===== config.mk =====
export PLATFORM = asap7
export DESIGN_NAME = button_debounce
export DESIGN_NICKNAME = d
export VERILOG_FILES = /design/src/rtl/button_debounce.sv
export SDC_FILE = /design/constraint.sdc
export NUM_CORES = 1
export LEC_CHECK = 0
export BUFFER_PORTS_ARGS = -buffer_cell BUFx3_ASAP7_75t_R
export CAP_MARGIN = 20
export CELL_PAD_IN_SITES_DETAIL_PLACEMENT = 1
export CELL_PAD_IN_SITES_GLOBAL_PLACEMENT = 1
export CORE_MARGIN = 2.5
export CORE_UTILIZATION = 46
export CORNER = WC
export CTS_CLUSTER_SIZE = 24
export DETAILED_ROUTE_END_ITERATION = 12
export PLACE_DENSITY = 0.89
export SLEW_MARGIN = 10
export SYNTH_ARGS = -nofsm -noshare
export SYNTH_HDL_FRONTEND = slang
export SYNTH_SLANG_ARGS = --single-unit

===== constraint.sdc =====
# times in ps, capacitances in fF
create_clock -name CLK -period 470 [get_ports CLK]
set_clock_uncertainty 5 [all_clocks]
set_input_delay 0 -clock CLK [delete_from_list [all_inputs] [get_ports CLK]]
set_output_delay 0 -clock CLK [all_outputs]
set_load 1 [all_outputs]

===== src/rtl/button_debounce.sv =====
// Four-button debouncer: 2-flop synchronisers, per-button stability counters,
// debounced levels, one-cycle press/release pulses and a running press total.
module button_debounce #(
  parameter int DEBOUNCE_CYCLES = 120000,
  parameter int CNT_W           = 17
) (
  input  logic       CLK,
  input  logic       RST_N,
  input  logic       BTN_N,
  input  logic       BTN1,
  input  logic       BTN2,
  input  logic       BTN3,
  output logic [3:0] BTN_STATE,
  output logic [3:0] PRESS,
  output logic [3:0] RELEASE,
  output logic [7:0] PRESS_COUNT
);

  localparam logic [CNT_W-1:0] LP_CNT_LAST = CNT_W'(DEBOUNCE_CYCLES - 1);

  function automatic logic [7:0] popcount4(input logic [3:0] v);
    logic [7:0] sum;
    sum = 8'd0;
    for (int k = 0; k < 4; k++) begin
      sum = sum + {7'd0, v[k]};
    end
    return sum;
  endfunction

  logic [3:0]       w_btn_raw;
  logic [3:0]       r_sync1;
  logic [3:0]       r_sync2;
  logic [CNT_W-1:0] r_cnt [4];
  logic [CNT_W-1:0] w_cnt_nxt [4];
  logic [3:0]       w_mismatch;
  logic [3:0]       w_expire;
  logic [3:0]       r_state;
  logic [3:0]       r_press;
  logic [3:0]       r_release;
  logic [7:0]       r_press_count;

  // Internal polarity: 1 means pressed for every button.
  assign w_btn_raw = {BTN3, BTN2, BTN1, ~BTN_N};

  always_ff @(posedge CLK or negedge RST_N) begin
    if (!RST_N) begin
      r_sync1 <= 4'b0000;
      r_sync2 <= 4'b0000;
    end else begin
      r_sync1 <= w_btn_raw;
      r_sync2 <= r_sync1;
    end
  end

  // A counter runs only while the synchronised level disagrees with the
  // accepted level; reaching the last count accepts the change and restarts.
  always_comb begin
    w_mismatch = r_sync2 ^ r_state;
    w_expire   = 4'b0000;
    for (int i = 0; i < 4; i++) begin
      w_cnt_nxt[i] = '0;
      if (!w_mismatch[i]) begin
        w_cnt_nxt[i] = '0;
      end else if (r_cnt[i] == LP_CNT_LAST) begin
        w_expire[i]  = 1'b1;
        w_cnt_nxt[i] = '0;
      end else begin
        w_cnt_nxt[i] = r_cnt[i] + {{(CNT_W-1){1'b0}}, 1'b1};
      end
    end
  end

  always_ff @(posedge CLK or negedge RST_N) begin
    if (!RST_N) begin
      for (int i = 0; i < 4; i++) begin
        r_cnt[i] <= '0;
      end
      r_state   <= 4'b0000;
      r_press   <= 4'b0000;
      r_release <= 4'b0000;
    end else begin
      for (int i = 0; i < 4; i++) begin
        r_cnt[i] <= w_cnt_nxt[i];
      end
      r_state   <= r_state ^ w_expire;
      r_press   <= w_expire & ~r_state;
      r_release <= w_expire & r_state;
    end
  end

  // The total trails the pulses by one cycle and wraps modulo 256.
  always_ff @(posedge CLK or negedge RST_N) begin
    if (!RST_N) begin
      r_press_count <= 8'd0;
    end else begin
      r_press_count <= r_press_count + popcount4(r_press);
    end
  end

  assign BTN_STATE   = r_state;
  assign PRESS       = r_press;
  assign RELEASE     = r_release;
  assign PRESS_COUNT = r_press_count;

endmodule


* Word level (Yosys, flattened, before mapping)
Index checks and enable logic that the tools add are counted.
** Word-level totals
- Flip-flop bits (word level) :: 96
- Output and inout port bits :: 20
- Word-level logic and storage cells :: 44
** Operators by class
- Add/subtract/negate cells :: 8
- Equal/unequal tests :: 4
- Mux-type cells :: 16
- Bitwise logic cells :: 6
** Operators by type and width (count)
- $mux W17 :: 8
- $add A17 B1 Y17 const B :: 4
- $eq A17 B17 Y1 const B :: 4
- $add A8 B4 Y8 :: 1
- $and A4 B4 Y4 :: 2
- $mux W1 :: 8
- $xor A4 B4 Y4 :: 2
- $add A3 B1 Y4 :: 1
- $not A4 Y4 :: 1
- $add A2 B1 Y3 :: 1
- $add A1 B1 Y2 :: 1
- $not A1 Y1 :: 1

* Depth between registers and ports, before layout
- Depth after elaboration :: 4
- Depth in mapped cells :: 7
- Mapped depth without buffers :: 7

* Least setup slack after synthesis
OpenSTA, ideal clock, no wires.
- Path type :: register to register
- From :: register r_press[1], in the netlist PRESS[1]
- To :: register r_press_count[6], in the netlist PRESS_COUNT[6]
- Arrival time :: 457.3 ps
- Required time :: 430.8 ps
- Slack :: -26.5 ps
- Stages on the path, launching flop included :: 8
- Path buffers :: 0
- Path through :: DFFASRHQNx1 > FAx1 > INVx1 > FAx1 > FAx1 > OR3x1 > OR3x1 > XNOR2x2
** On the way
- Cells in the longest elaborated chain, start to end :: 4
** RTL lines
- start: declaration :: line 38 : logic [3:0] r_press;
- start signal: assignment :: line 86 : r_press <= w_expire & ~r_state;
- $add A1 B1 Y2 :: line 25 : sum = sum + {7'd0, v[k]};
- $add A2 B1 Y3 :: line 25
- $add A3 B1 Y4 :: line 25
- $add A8 B4 Y8 :: line 96 : r_press_count <= r_press_count + popcount4(r_press);
- end signal: assignment :: line 96
- end: declaration :: line 40 : logic [7:0] r_press_count;
Every way passes these cells.

* Worst setup path after layout
- From :: register r_press[0], in the netlist PRESS[0]
- To :: register r_press_count[6], in the netlist PRESS_COUNT[6]
Same word-level chain as after synthesis.

==> impl_metrics.csv <==
group,metric,value,unit
worst_setup_path,critical_path.max_stage_delay,107,ps
synth,ys_top_cells_by_area,"DFFASRHQNx1, AND3x1, OR4x1, INVx1, OAI21x1",
route,wirelength,1410,microns
global_route,grt_pass1_vias,4658,
global_route,grt_pass1_wl,2300,microns
sta,slew-limit-headroom,50.2,%
run,max_cap_viol_count,0,
worst_setup_path,cp_slowest_cell,"DFFASRHQNx1",
worst_hold_path,worstHoldPathType,"input port to asynchronous set/reset pin",
global_route,grt_max_degree,58,
sta,tightest_slew,159,ps
synth,yosys.area.top_type,"DFFASRHQNx1",
synth,ys_seq_area_share,52.3,%
clock_network,h-tree-depth,3,
clock_network,clk_latency,97,ps
clock_network,tritoncts,"done",
die,die_x,17.3,microns
sta,min_period_over_period,110,%
power,p_leak,835,nW
clock_network,ctsRootBufferMaster,"BUFx4",
layout,stdcell_count,714,
die,design.die.area,299,sq um
worst_setup_path,cpLargestDelayFamily,"adder cells",
clock_network,clockBufferDepth,2,
placed_design,placed_cells,670,
sta,fin_tns_setup,-173,ps
route,drc,0,
global_route,grt_usage,5.84,%
worst_setup_path,startpoint_type,"flip-flop",
route,dr.pass1.iters,4,
worst_setup_path,crit_top_cell,"FAx1",
layout,drive_gt1_share,28.1,%
route,viasPerCell,6.61,
worst_setup_path,worstPathCellList,"FAx1, INVx1, FAx1, FAx1, OR3x1, OR3x1, XNOR2x2",
clock_network,path_clk_slew,43,ps
route,antenna_left,0,
sta,post-route-min-period,518,ps
sta,finalWorstSetupSlack,-48.3,ps
clock_network,cts.sinks,96,
power,powerDensity,3010,mW/mm^2
worst_setup_path,crit_type,"flip-flop to flip-flop",
layout,final_area,83.3,sq um
synth,synthDominantCellAreaShare,52.3,%
worst_setup_path,cp-end-kind,"flip-flop",
sta,setup_viol,6,
placed_design,portBuffers,25,
placed_design,globalplace.congestion,0.540,
route,first_iter_violations,104,
sta,rsz0062_at_grt,"yes",
synth,synth_adder_area_share,1.07,%
synth,syn_area_per_cell,0.155,sq um
layout,area_delta_synth_final,19.7,%
worst_setup_path,critPathMaxFanout,2,
sta,fmax,1930,MHz
worst_setup_path,worstPathRequired,534,ps
die,start_util,47.8,%
synth,ys_seq_elements,96,
synth,synth_simple_gate_area_share,27.5,%
placed_design,hpwl,975,microns
sta,final-hold-violation-count,0,
global_route,grt_overflow_total,0,
layout,diodes,0,
power,ir_worst_vdd,1.42,mV
die,die_h,17.3,microns
worst_setup_path,cp.arrival,582,ps
clock_network,numCtsBuffers,9,
layout,finalNetCount,630,
synth,synth_comb_area_leader,"simple AND/OR/NAND/NOR gates",
run_status,status,"complete, but fails checks",
route,num_vias,4721,
synth,synth_warnings,1,
die,std_cell_rows,44,
placed_design,place_area,79.2,sq um
synth,synth-xor-area-share,5.30,%
sta,drv_slew,0,
synth,synth_area,69.6,sq um
synth,synthDistinctLibCells,32,
die,placeableCoreArea,146,sq um
worst_setup_path,critPathBufInv,1,
die,io_pins,26,
synth,synth-compound-area-share,7.42,%
synth,synth_cells,449,
run_status,violations,"negative setup slack",
route,routedWlPerCell,1.97,microns
## placed cells by master, fill, tap and decap left out, drive strengths merged
cell,n
NAND2,24
FA,3
OAI21,21
TIEHI,96
AO21,5
OA211,5
NOR3,5
MAJ,1
XNOR2,11
AND3,40
OR4,29
AOI21,4
OR2,19
NOR2,11
AND4,15
AND2,15
DFFASRHQN,96
OR5,14
OA31,1
OR3,27
AND5,2
XOR2,12
AO31,3
INV,65
BUF,99
OA21,3
## flip-flops by register name, indices dropped and copies added (netlist names)
register     flops
r_sync2          4
BTN_STATE        4
PRESS            4
r_sync1          4
PRESS_COUNT      8
RELEASE          4
r_cnt           68
## cell families after synthesis
group	Yosys count
AOI/OAI and AO/OA	42
xor gates and xnor gates	23
adders and majority gates	4
buffers and inverters	82
DFF	96
other	1
and+or+nand+nor	201
## worst paths after layout
check	end	from	slack [ps]	cells after the start
worst max register to register	PRESS_COUNT[6]	PRESS[0]	-48	7
worst max-delay path	PRESS_COUNT[6]	PRESS[0]	-48	7
worst min register to register	r_sync2[1]	r_sync1[1]	62	1
max in group asynchronous	r_sync1[1]	RST_N	382	5
min in group CLK	r_sync1[0]	BTN_N	15	7
worst min-delay path	r_cnt[62]	RST_N	5	5
## tightest hold or removal path, stage by stage
cell   delay [ps]
BUFx2          19
BUFx2          23
BUFx2          23
BUFx4          37
BUFx8          57
## report_power, final
part           internal [W]  switching, W
combinational    0.00000853     0.0000143
clock             0.0000496     0.0000635
sequential         0.000111    0.00000226
## Yosys cell counts
cell type and count:
BUFx6f 3, NAND2x1 24, BUFx2 16, AND2x2 15
XNOR2x2 11, OR2x2 18, FAx1 3, TIEHIx1 1
AOI21x1 4, AO31x2 3, OR4x1 28, OR2x4 1
OR3x1 27, OR4x2 1, OAI21x1 21, NOR3x1 5
OR5x1 12, AND5x1 2, XOR2x2 12, AND3x1 40
OA21x2 3, MAJx2 1, OA211x2 5, INVx1 62
DFFASRHQNx1 96, AND4x2 1, NOR2x1 11, OR5x2 2
AO21x1 5, OA31x2 1, AND4x1 14, BUFx3 1
## area by class of cell
cell class	count	area, sq um
clock buffer	13	1.55
clock inverter	3	0.277
fill	1016	62.4
inverter	62	2.71
multi-input combinational	270	28.7
sequential	96	36.4
tap	88	2.57
tie	96	4.20
timing repair buffer	86	6.82
## through the flow
stage | utilization [%] | hold slack [ps] | power [W] | setup WS, ps
6_report | 57.2 | 5.12 | 0.000251 | -48.3
5_1_grt | 57.2 | 6.75 | 0.000260 | -70.6
4_1_cts | 57.1 | 4.58 | 0.000251 | -49.9
3_5_place_dp | 54.4 | -0.249 | 0.000138 | -43.1
3_3_place_gp | 54.4 | -0.294 | 0.000137 | -29.9
2_1_floorplan | - | -33.2 | 0.000130 | -26.5
## routing by layer
layer	share of wire [%]	vias up	global-route usage, %	wire length (microns)
M4	5.9	35	1.56	83
M2	36	2744	11.8	510
M6	0	0	0	0
M3	56	173	13.1	783
M7	0	-	0	0
M1	-	1769	-	-
M5	2.1	0	1.65	30
## timing repair
action                                  4_1_cts  5_1_grt
pin swaps                                     2        6
setup buffers                                 2        2
hold buffers                                 24        0
cloned                                        0        0
endpoints found under the setup margin        5        6
endpoints found under the hold margin        61        0
No activity file was read; power rests on OpenSTA's default activity.
